`src/rtl/peridot_scif_rx_arbiter.sv`:
```
// peridot_scif_rx_arbiter
// Round-robin arbiter sharing the SCIF RXD byte serializer among NUM_CH
// byte sources. Inserts a channel-select header (7C, 80|ch) whenever the
// granted channel differs from the last announced one, and escapes data
// bytes equal to 7C/7D as 7D, byte^20 so the host can demultiplex.
//
// Optional feature: define PERIDOT_SCIF_ARB_RESYNC_EN to forget the announced
// channel after RESYNC_IDLE fully idle cycles, so the next grant re-emits the
// header even for the same channel.
//
// state    | meaning
// ---------+-------------------------------------------------------------
// S_IDLE   | arbitrating; picks next valid channel after grant_ch
// S_HDR_ESC| loading header escape 7C
// S_HDR_CH | loading channel byte 80|grant_ch, latching it as announced
// S_DATA   | forwarding bytes of grant_ch, up to MAX_BURST
// S_DATA_ESC| loading the second half (byte^20) of an escaped data byte
`timescale 1ns/1ps
module peridot_scif_rx_arbiter #(
    parameter int NUM_CH      = 4,
    parameter int MAX_BURST   = 16,
    parameter int RESYNC_IDLE = 1024
) (
    input  logic                scif_clock_sig,
    input  logic                reset_sig,
    input  logic [NUM_CH-1:0]   req_valid,
    input  logic [8*NUM_CH-1:0] req_data,
    output logic [NUM_CH-1:0]   req_ready,
    output logic                ser_valid,
    output logic [7:0]          ser_data,
    input  logic                ser_ready,
    output logic [2:0]          grant_ch,
    output logic                busy
);

    localparam logic [7:0] ESC_CH    = 8'h7C;
    localparam logic [7:0] ESC_DAT   = 8'h7D;
    localparam logic [7:0] BURST_LIM = 8'(MAX_BURST);

    typedef enum logic [2:0] {
        S_IDLE,
        S_HDR_ESC,
        S_HDR_CH,
        S_DATA,
        S_DATA_ESC
    } state_t;

    state_t     state;
    logic [2:0] cur_ch;
    logic       cur_ch_valid;
    logic       cur_valid_eff;
    logic [7:0] burst_cnt;
    logic [7:0] burst_nxt;
    logic [7:0] esc_byte;
    logic       slot_free;
    logic       gnt_valid;
    logic [7:0] gnt_byte;
    logic       pick_found;
    logic [2:0] pick_ch;

    assign slot_free = !ser_valid || ser_ready;
    assign burst_nxt = burst_cnt + 8'd1;
    assign busy      = (state != S_IDLE) || ser_valid;

    // Round-robin pick starting one past the last granted channel.
    always_comb begin
        pick_found = 1'b0;
        pick_ch    = grant_ch;
        for (int k = 1; k <= NUM_CH; k++) begin
            for (int i = 0; i < NUM_CH; i++) begin
                if (!pick_found && req_valid[i] && ((int'(grant_ch) + k) % NUM_CH == i)) begin
                    pick_found = 1'b1;
                    pick_ch    = 3'(i);
                end
            end
        end
    end

    // Granted channel's request, and the ready strobe back to it only.
    always_comb begin
        gnt_valid = 1'b0;
        gnt_byte  = 8'h00;
        req_ready = '0;
        for (int i = 0; i < NUM_CH; i++) begin
            if (grant_ch == 3'(i)) begin
                gnt_valid = req_valid[i];
                gnt_byte  = req_data[8*i +: 8];
                if (state == S_DATA) req_ready[i] = slot_free;
            end
        end
    end

`ifdef PERIDOT_SCIF_ARB_RESYNC_EN
    localparam logic [15:0] IDLE_LIM = 16'(RESYNC_IDLE);
    logic [15:0] idle_cnt;
    logic        idle_cnt_en;
    logic        idle_hit;

    assign idle_cnt_en   = (state == S_IDLE) && !ser_valid;
    assign idle_hit      = idle_cnt_en && (idle_cnt + 16'd1 == IDLE_LIM);
    assign cur_valid_eff = cur_ch_valid && !idle_hit;

    // Saturating count of fully idle cycles; any activity restarts it.
    always_ff @(posedge scif_clock_sig or posedge reset_sig) begin
        if (reset_sig)            idle_cnt <= 16'd0;
        else if (!idle_cnt_en)    idle_cnt <= 16'd0;
        else if (idle_cnt != IDLE_LIM) idle_cnt <= idle_cnt + 16'd1;
    end
`else
    assign cur_valid_eff = cur_ch_valid;
`endif

    // Arbitration FSM and the registered output byte slot.
    always_ff @(posedge scif_clock_sig or posedge reset_sig) begin
        if (reset_sig) begin
            state        <= S_IDLE;
            ser_valid    <= 1'b0;
            ser_data     <= 8'hFF;
            grant_ch     <= 3'(NUM_CH - 1);
            cur_ch       <= 3'd0;
            cur_ch_valid <= 1'b0;
            burst_cnt    <= 8'd0;
            esc_byte     <= 8'h00;
        end else begin
            if (slot_free) ser_valid <= 1'b0;
            case (state)
                S_IDLE: begin
                    if (pick_found) begin
                        grant_ch  <= pick_ch;
                        burst_cnt <= 8'd0;
                        state     <= (!cur_valid_eff || pick_ch != cur_ch) ? S_HDR_ESC : S_DATA;
                    end
                end
                S_HDR_ESC: begin
                    if (slot_free) begin
                        ser_valid <= 1'b1;
                        ser_data  <= ESC_CH;
                        state     <= S_HDR_CH;
                    end
                end
                S_HDR_CH: begin
                    if (slot_free) begin
                        ser_valid    <= 1'b1;
                        ser_data     <= 8'h80 | {5'b0, grant_ch};
                        cur_ch       <= grant_ch;
                        cur_ch_valid <= 1'b1;
                        state        <= S_DATA;
                    end
                end
                S_DATA: begin
                    if (!gnt_valid) begin
                        state <= S_IDLE;
                    end else if (slot_free) begin
                        ser_valid <= 1'b1;
                        burst_cnt <= burst_nxt;
                        if (gnt_byte == ESC_CH || gnt_byte == ESC_DAT) begin
                            ser_data <= ESC_DAT;
                            esc_byte <= gnt_byte ^ 8'h20;
                            state    <= S_DATA_ESC;
                        end else begin
                            ser_data <= gnt_byte;
                            if (burst_nxt == BURST_LIM) state <= S_IDLE;
                        end
                    end
                end
                S_DATA_ESC: begin
                    if (slot_free) begin
                        ser_valid <= 1'b1;
                        ser_data  <= esc_byte;
                        state     <= (burst_cnt == BURST_LIM) ? S_IDLE : S_DATA;
                    end
                end
                default: state <= S_IDLE;
            endcase
`ifdef PERIDOT_SCIF_ARB_RESYNC_EN
            if (idle_hit) cur_ch_valid <= 1'b0;
`endif
        end
    end

endmodule
```
`config.mk`:
```
export PLATFORM = ihp-sg13g2
export DESIGN_NAME = peridot_scif_rx_arbiter
export DESIGN_NICKNAME = d
export VERILOG_FILES = /design/src/rtl/peridot_scif_rx_arbiter.sv
export SDC_FILE = /design/constraint.sdc
export NUM_CORES = 1
export LEC_CHECK = 0
export BUFFER_PORTS_ARGS = -buffer_cell sg13g2_buf_2
export CORE_ASPECT_RATIO = 1.1
export CORE_UTILIZATION = 47
export DETAILED_ROUTE_END_ITERATION = 10
export GPL_TIMING_DRIVEN = 0
export PLACE_DENSITY = 0.71
export SLEW_MARGIN = 20
export SYNTH_ARGS = -nofsm -noshare
export SYNTH_HDL_FRONTEND = slang
export SYNTH_SLANG_ARGS = --single-unit
export TNS_END_PERCENT = 100
```
`constraint.sdc`:
```
create_clock -name scif_clock_sig -period 4.1 [get_ports scif_clock_sig]
set_clock_uncertainty 0.2 [all_clocks]
set_input_delay 0.82 -clock scif_clock_sig [delete_from_list [all_inputs] [get_ports scif_clock_sig]]
set_output_delay 0.82 -clock scif_clock_sig [all_outputs]
set_load 0.005 [all_outputs]
```
==> results.cfg, run 1 <==
[grt]
grt_pass1_wl_mm = 13.24
grt_max_degree = 9
grt_pass1_vias = 2065
antenna_found_initial = 0
gr-total-overflow = 0
track_usage_pct = 7.332

[layout]
final_nets = 366
finalNonFillerCells = 330
area_delta_synth_final_pct = 19.19
diodes = 0
drive_above_1_share_pct = 23.33

[route]
wl_metal4_um = 292
firstDrtPassIters = 4
wl_metal3_mm = 3.563
drtAntennaViolNets = 0
wl_per_cell_um = 25.18
wl_metal2_mm = 4.443
route.detailed.drc = 0
viasPerCell = 6.130
wl_mm = 8.310
drt_iter0_markers = 165
dr_total_vias = 2023

[timing]
rsz0062_at_grt = false
finalHoldViolations = 0
worst_hold_slack_ns = 0.07784
setup_violations = 0
drv_fanout = 0
setup_tns_ns = 0
fin_crit_ns = 2.484
worstMarginPinSlew_ns = 0.3861
fin_crit_sh_pct = 60.58
timing.fmax_ghz = 0.4026
maxSlewHeadroom_pct = 84.60
slew_viol_final = 0

[die]
pin_count = 56
die_y_um = 131.6
rows = 25
start_util_pct = 48.33
core_um2 = 8256
die_w_um = 122.9
tap_cells = 0
dieArea_um2 = 16170

[logic_synthesis]
synth_flop_cell = dfrbpq_1
syn-num-nets = 285
yosysWarnings = 1
synth_cell_type_count = 32
yosysSeqAreaShare_pct = 42.98
syn_inst = 246
syn-cell-area_um2 = 3990
ys_ff_latch = 35
syn_area_per_cell_um2 = 16.22

[worst_setup_path]
crit_arrival_ns = 1.46
timing.critical_path.from_type = input pin
path_max_fanout = 6
end_kind = primary output
required_ns = 3.08
crit_type = input pin to primary output

[clocking]
hold_buffers = 0
numCtsBuffers = 9
clk_pin_slew_worst_paths_ns = 0.04
cts_tree = built
postCtsSetupRepairBufs = 0
clockBufferDepth = 2
cts_root_buf = buf_4
cts_resized = 0
clk_latency_ns = 0.23
htreeDepth = 3
clock_sinks = 35

[place]
portBuffers = 55
dp.cells = 316
gp_congestion = 0.5120
hpwl_mm = 6.556

[pwr]
power-per-cell-area_nw_per_um2 = 294.4
peakVddDrop_uv = 2918
p_leak_nw = 248.2
fin_total_pwr_mw = 1.400

[flow_run]
maxCapViolations = 0

[outcome]
status = finished, final reports clean

[min_path]
hold_path.class = flop to flop
## Yosys cell counts, drive strengths merged, types with 3 or more instances
cell | count | area, µm²
a22oi | 9 | 97.64
dfrbpq | 35 | 1715
nand2b | 5 | 45.36
and2 | 6 | 54.43
xor2 | 6 | 87.09
nand2 | 29 | 210.5
a21oi | 10 | 90.72
mux2 | 3 | 54.43
nor3 | 10 | 97.98
mux4 | 9 | 342.9
buf | 13 | 223.2
nor2b | 6 | 54.43
nor2 | 27 | 199.6
o21ai | 30 | 272.2
or2 | 6 | 54.43
inv | 18 | 97.98
nand3 | 7 | 63.50
nor4 | 3 | 43.55
a21o | 4 | 50.80
## power breakdown
group	internal (mW)	total, mW	switching [mW]
combinational	0.301	0.614	0.313
clock	0.0841	0.171	0.0867
sequential	0.585	0.615	0.0301
## per-stage QoR
| step | cell area [µm²] | worst slack [ns] | util [%] |
|---|---|---|---|
| floorplan | 3990 | 1.901 | - |
| global placement | 4489 | 1.610 | 54.37 |
| detailed placement | 4598 | 1.602 | 55.69 |
| CTS | 4756 | 1.600 | 57.60 |
| global route | 4756 | 1.546 | 57.60 |
| finish | 4756 | 1.616 | 57.60 |
## layer usage
layer / up-vias / GRT usage, % / share of wire [%]
Metal1: 1055 / - / -
Metal2: 903 / 19.32 / 53
Metal3: 60 / 10.95 / 43
Metal4: 5 / 0.2338 / 3.5
Metal5: - / 0 / 0.13
## layout by cell type, fill, tap and decap left out
| cell | n |
|---|---|
| mux4_1 | 9 |
| nand2_1 | 29 |
| buf_1 | 18 |
| and2_1 | 6 |
| nor4_1 | 2 |
| nor2b_1 | 6 |
| and4_1 | 2 |
| or4_1 | 1 |
| mux2_1 | 3 |
| o21ai_1 | 30 |
| nand2b_1 | 5 |
| or2_1 | 6 |
| nor4_2 | 1 |
| buf_16 | 1 |
| a21o_1 | 4 |
| dfrbpq_1 | 35 |
| buf_4 | 12 |
| xor2_1 | 6 |
| a22oi_1 | 9 |
| nand4_1 | 2 |
| nand3b_1 | 2 |
| a21oi_1 | 10 |
| buf_8 | 4 |
| nor3_2 | 1 |
| nor2_2 | 1 |
| nor3_1 | 9 |
| nand3_1 | 7 |
| inv_1 | 23 |
| buf_2 | 57 |
| nor2_1 | 26 |
| xnor2_1 | 1 |
| a221oi_1 | 2 |
## final cells by class
class / instances / area (µm²)
plain buffers: 13 / 223.2
fillers: 440 / 3500
clock buffers: 9 / 130.6
inverters: 18 / 97.98
flip-flops and latches: 35 / 1715
multi-input cells: 180 / 1954
clock inverters: 5 / 27.22
repair buffers: 70 / 607.8
## critical path, stage by stage
cell	delay, ns
buf_2	0.06
nor2b_1	0.10
nor3_2	0.18
inv_1	0.08
nor3_1	0.11
buf_2	0.12
## flip-flops by register name (all words and copies together), names as in the netlist
register,flops
grant_ch,3
ser_valid,1
esc_byte,8
ser_data,8
burst_cnt,8
cur_ch_valid,1
state,3
cur_ch,3
## final timing paths
check / end / start / slack, ns / cells past startpoint
worst max-delay path: req_ready[2] / ser_ready / 1.62 / 6
worst min-delay path: esc_byte[1]$_DFFE_PP0P_ / esc_byte[1]$_DFFE_PP0P_ / 0.08 / 1
worst max register to register: ser_data[1]$_DFFE_PP1P_ / grant_ch[1]$_DFFE_PP1P_ / 2.16 / 11
worst min register to register: esc_byte[1]$_DFFE_PP0P_ / esc_byte[1]$_DFFE_PP0P_ / 0.08 / 1
max in group asynchronous: ser_data[1]$_DFFE_PP1P_ / reset_sig / 2.45 / 4
min in group asynchronous: state[2]$_DFFE_PP0P_ / reset_sig / 0.68 / 2
## cells by family after synthesis
kind of cell	synth area share, %
AND/OR/NAND/NOR	22.92
AO/OA/AOI/OAI	13.54
flip-flops	42.98
buffers and inverters	8.050
multiplexers	9.960
XOR/XNOR	2.547
Note: power is estimated with default switching activity, not from simulation.
==> inputs of run 2 (changes only) <==
Settings changed: ABC_AREA set to 1.
Clock period 4.1 ns to 2.4 ns, I/O delays scaled along.
==> run 2 against run 1 <==
Compared with the run above: setup slack got worse by 1.3 ns; synthesized area fell by 0.77%; sequential power rose by 72%; critical path type is now flop to flop; core utilization fell by 0.41 points; register-to-register slack got worse by 1.9 ns; critical endpoint is now ser_data[0]$_DFFE_PP1P_; first-iteration DRC count fell by 49%; total power rose by 69%; sequential cell count did not move; die area fell by 0.56%; count of clock-buffer cells in the layout did not move.
==> results.cfg, run 2 <==
[outcome]
status = finished, final reports clean

[clocking]
hold_buffers = 0
clockBufferDepth = 2
clock_sinks = 35
clk_latency_ns = 0.22
htreeDepth = 3
clk_pin_slew_worst_paths_ns = 0.04
postCtsSetupRepairBufs = 0
numCtsBuffers = 9
cts_tree = built
cts_root_buf = buf_4
cts_resized = 0

[logic_synthesis]
synth_area_leaders = dfrbpq_1, nand2_1, nor2_1
synth_cell_type_count = 30
synth_commonest_cells = nand2_1, dfrbpq_1, inv_1
ys_ff_latch = 35
synth_flop_cell = dfrbpq_1
yosysSeqAreaShare_pct = 43.31
post-synth-top-count-cell = nand2_1
syn-num-nets = 330
synth_top_area_cell = dfrbpq_1
synth_top_area_share_pct = 43.31
yosysWarnings = 1
syn-cell-area_um2 = 3959
syn_inst = 291
syn_area_per_cell_um2 = 13.60

[timing]
maxSlewHeadroom_pct = 87.71
setup_violations = 0
worst_hold_slack_ns = 0.07703
slew_viol_final = 0
drv_fanout = 0
setup_tns_ns = 0
worstMarginPinSlew_ns = 0.3081
rsz0062_at_grt = false
fin_crit_ns = 2.123
timing.fmax_ghz = 0.4710
worst_slack_ns = 0.2770
finalHoldViolations = 0
fin_crit_sh_pct = 88.46

[route]
route.detailed.drc = 0
viasPerCell = 5.585
drt_iter0_markers = 84
wl_mm = 8.045
dr_total_vias = 2072
wl_metal2_mm = 4.715
wl_metal4_um = 152
wl_per_cell_um = 21.68
wl_metal3_mm = 3.178
drtAntennaViolNets = 0
firstDrtPassIters = 4

[die]
dieArea_um2 = 16080
pin_count = 56
start_util_pct = 48.22
die_y_um = 131.3
tap_cells = 0
rows = 25
core_um2 = 8210
die_w_um = 122.5

[worst_setup_path]
crit_type = flop to flop
critPathTopFamily = buffers and inverters
cp_slowest_cell = buf_1
timing.critical_path.from_type = flop
required_ns = 2.29
cp_slowest_stage_delay_ns = 0.23
critPathBufInv = 5
end_kind = flop
cp_common_cell = nand2_2
crit_arrival_ns = 2.01
crit_chain = buf_16 -> buf_1 -> nand2_2 -> nor2_2 -> buf_1 -> a22oi_1 -> nand2_2 -> nand2_2 -> nand2_1 -> nand2_2 -> inv_4 -> buf_1 -> nand2_1 -> o21ai_1
path_max_fanout = 8

[layout]
drive_above_1_share_pct = 25.61
final_common_cell = buf_2
final_cell_mix = buf_2, nand2_1, inv_1
diodes = 0
fin_util_pct = 57.19
fin_area_um2 = 4696
top_regs = burst_cnt x8, esc_byte x8, ser_data x8
finalNonFillerCells = 371
area_delta_synth_final_pct = 18.61
final_nets = 407

[place]
dp.cells = 357
hpwl_mm = 6.503
gp_congestion = 0.5251
dpl_cell_area_um2 = 4538
dp_slack_ns = 0.2895
portBuffers = 55

[grt]
gr-total-overflow = 0
grt_pass1_vias = 2110
antenna_found_initial = 0
grt_pass1_wl_mm = 13.00
grt_max_degree = 9
track_usage_pct = 7.028

[pwr]
power-per-cell-area_nw_per_um2 = 504.1
fin_total_pwr_mw = 2.367
peakVddDrop_uv = 6613
p_leak_nw = 239.2

[min_path]
hold_path.class = flop to flop

[flow_run]
maxCapViolations = 0
run 2: changes by cell type after synthesis, sizes merged, moves of 5 or more:
cell	before	now
mux4	9	0
inv	18	43
nand3	7	16
buf	13	3
nor2b	6	11
o21ai	30	19
or2	6	0
nor2	27	38
nand2	29	58
a21oi	10	17
xor2	6	1
run 2: worst paths after layout:
kind	startpoint	to	slack, ns	cells after the start
max	grant_ch[1]$_DFFE_PP1P_	ser_data[0]$_DFFE_PP1P_	0.28	14
min	esc_byte[7]$_DFFE_PP0P_	esc_byte[7]$_DFFE_PP0P_	0.08	1
min in group asynchronous	reset_sig	burst_cnt[7]$_DFFE_PP0P_	0.37	3
min reg2reg	esc_byte[7]$_DFFE_PP0P_	esc_byte[7]$_DFFE_PP0P_	0.08	1
max reg2reg	grant_ch[1]$_DFFE_PP1P_	ser_data[0]$_DFFE_PP1P_	0.28	14
max in group asynchronous	reset_sig	grant_ch[0]$_DFFE_PP1P_	1.07	5
run 2: metal layers:
metal | GRT usage, % | vias up | share of wire (%)
Metal1 | - | 1141 | -
Metal4 | 0 | 0 | 1.9
Metal5 | 0 | - | 0
Metal3 | 10.17 | 32 | 40
Metal2 | 19.17 | 899 | 59
run 2: cell type report:
cell class,instances,area [µm²]
Fill cell,495,3514
Multi-Input combinational cell,210,1896
Sequential cell,35,1715
Timing Repair Buffer,66,578.8
Inverter,43,272.2
Clock buffer,9,130.6
Buffer,3,76.20
Clock inverter,5,27.22
run 2: where the power goes:
group / switching [mW] / internal, mW / total, mW
Combinational: 0.630 / 0.395 / 1.02
Sequential: 0.0527 / 1.01 / 1.06
Clock: 0.135 / 0.143 / 0.279
Total: 0.817 / 1.55 / 2.37
run 2: cell families (layout without fill, tap and decap cells):
| family | count (synthesis) | in the layout | synth area share, % |
|---|---|---|---|
| AOI/OAI and AO/OA | 56 | 56 | 14.29 |
| buffers and inverters | 46 | 126 | 8.800 |
| and+or+nand+nor | 152 | 152 | 32.86 |
| xor gates and xnor gates | 2 | 2 | 0.7334 |
| DFF | 35 | 35 | 43.31 |
==> inputs of run 3 (changes only) <==
Settings changed: PLACE_DENSITY 0.71 to 0.74, SETUP_SLACK_MARGIN set to 0.15.
Clock period 2.4 ns to 1.9 ns, I/O delays scaled along.
==> run 3 against run 2 <==
Compared with the run above: combinational power grew 58%; non-clock buffer count up 27; worst hold slack better by 0.0033 ns; via count is 11% higher; first-iteration DRC count rose by 73%; global-route usage grew 0.25 points; clock power up 27%; setup slack got worse by 0.094 ns; largest power group is now combinational logic; die area did not move; total power is 40% higher; critical path type unchanged; final cell count grew 7.3%; register-to-register slack got worse by 0.09 ns.
==> results.cfg, run 3 (synthesized netlist as in run 2, its figures left out) <==
[die]
die_y_um = 131.3
die_w_um = 122.5
tap_cells = 0
start_util_pct = 48.22
rows = 25
core_um2 = 8210
dieArea_um2 = 16080
pin_count = 56

[grt]
grt_pass1_wl_mm = 13.34
track_usage_pct = 7.277
antenna_found_initial = 0
grt_max_degree = 9
grt_pass1_vias = 2176
gr-total-overflow = 0

[timing]
finalHoldViolations = 0
setup_violations = 0
drv_fanout = 0
maxSlewHeadroom_pct = 87.82
worst_slack_ns = 0.1832
fin_crit_sh_pct = 90.36
slew_viol_final = 0
rsz0062_at_grt = false
fin_crit_ns = 1.717
worstMarginPinSlew_ns = 0.3055
timing.fmax_ghz = 0.5825

[layout]
fin_area_um2 = 5071
finalNonFillerCells = 398
top_regs = burst_cnt x8, esc_byte x8, ser_data x8
num-fill-cells = 448
drive_above_1_share_pct = 31.41
diodes = 0
final_cell_mix = buf_2, nand2_1, inv_1
final_common_cell = buf_2
area_delta_synth_final_pct = 28.09
final_nets = 434

[clocking]
htreeDepth = 3
clockBufferDepth = 2
hold_buffers = 0
cts_tree = built
clk_pin_slew_worst_paths_ns = 0.04
clock_sinks = 35
clk_latency_ns = 0.22
cts_root_buf = buf_4
numCtsBuffers = 9

[flow_run]
maxCapViolations = 0

[place]
hpwl_mm = 6.469
dp.cells = 357
dpl_cell_area_um2 = 4538
gp_congestion = 0.5264
dp_slack_ns = -0.1850
portBuffers = 55

[route]
dr_total_vias = 2310
drt_iter0_markers = 145
viasPerCell = 5.804
firstDrtPassIters = 4
drtAntennaViolNets = 0
wl_per_cell_um = 22.40
wl_mm = 8.915
route.detailed.drc = 0

[worst_setup_path]
end_kind = flop
timing.critical_path.from_type = flop
crit_arrival_ns = 1.62
required_ns = 1.80
crit_type = flop to flop
path_max_fanout = 8

[pwr]
power-per-cell-area_nw_per_um2 = 653.5
peakVddDrop_uv = 7064
p_leak_nw = 226.1
fin_total_pwr_mw = 3.314

[outcome]
status = finished, final reports clean

[min_path]
hold_path.class = flop to flop
==> run 3: cell types whose count changed in the layout (fill, tap and decap cells not counted), sizes merged <==
cell / change
buf: +27
==> run 3: area by class of cell <==
cell class	instances	area, µm²	area share [%]
sequential	35	1718	33.88
buffer	3	76.20	1.503
clock inverter	5	27.22	0.5367
multi-input combinational	210	1965	38.75
clock buffer	9	130.6	2.576
timing repair buffer	93	870.9	17.17
inverter	43	283.0	5.581
==> run 3: timing repair <==
action | in CTS | in global routing
gates resized for setup | 8 | 31
setup endpoints to repair | 29 | 26
pin swaps | 3 | 20
setup buffers | 7 | 20
==> run 3: layer usage <==
metal   GRT usage (%)  wire length [µm]  vias to the layer above
Metal2          20.43              5045                     1032
Metal5              0                 0                        -
Metal4         0.1753               469                        0
Metal1              -                 -                     1201
Metal3          9.972              3400                       77
==> run 3: where the power goes <==
group          internal (mW)  switching, mW  total [mW]
Clock                  0.181          0.173       0.354
Combinational          0.687          0.921        1.61
Sequential              1.28         0.0718        1.35
==> run 3: path summary, 6_finish.rpt <==
path                                    startpoint                       to  slack [ns]  cells past startpoint
max in group asynchronous                reset_sig      ser_valid$_DFF_PP0_        0.67                      5
min in group asynchronous                reset_sig     state[1]$_DFFE_PP0P_        0.26                      3
max reg2reg                grant_ch[1]$_DFFE_PP1P_     state[1]$_DFFE_PP0P_        0.18                     13
max                        grant_ch[1]$_DFFE_PP1P_     state[1]$_DFFE_PP0P_        0.18                     13
min                        esc_byte[1]$_DFFE_PP0P_  esc_byte[1]$_DFFE_PP0P_        0.08                      1
min reg2reg                esc_byte[1]$_DFFE_PP0P_  esc_byte[1]$_DFFE_PP0P_        0.08                      1
==> run 3: per-stage QoR <==
stage               utilization, %  setup TNS [ns]  hold slack (ns)
global route                 61.77               0          0.09230
CTS                          58.23               0          0.08331
floorplan                        -               0          0.05742
detailed placement           55.27          -1.285          0.07163
global placement             54.30               0          0.06538
finish                       61.77               0          0.08036
==> run 3: critical path, cell delays in order, from the launching register on <==
cell and delay [ns]:
dfrbpq_2 0.20, buf_16 0.08, buf_16 0.07, nor2_2 0.05, buf_1 0.07, nand2_1 0.03
nand2_1 0.08, nor2_1 0.15, nand4_1 0.18, nand2_1 0.10, nand2_1 0.09, a21oi_1 0.09
nand3_1 0.10, a21oi_1 0.10
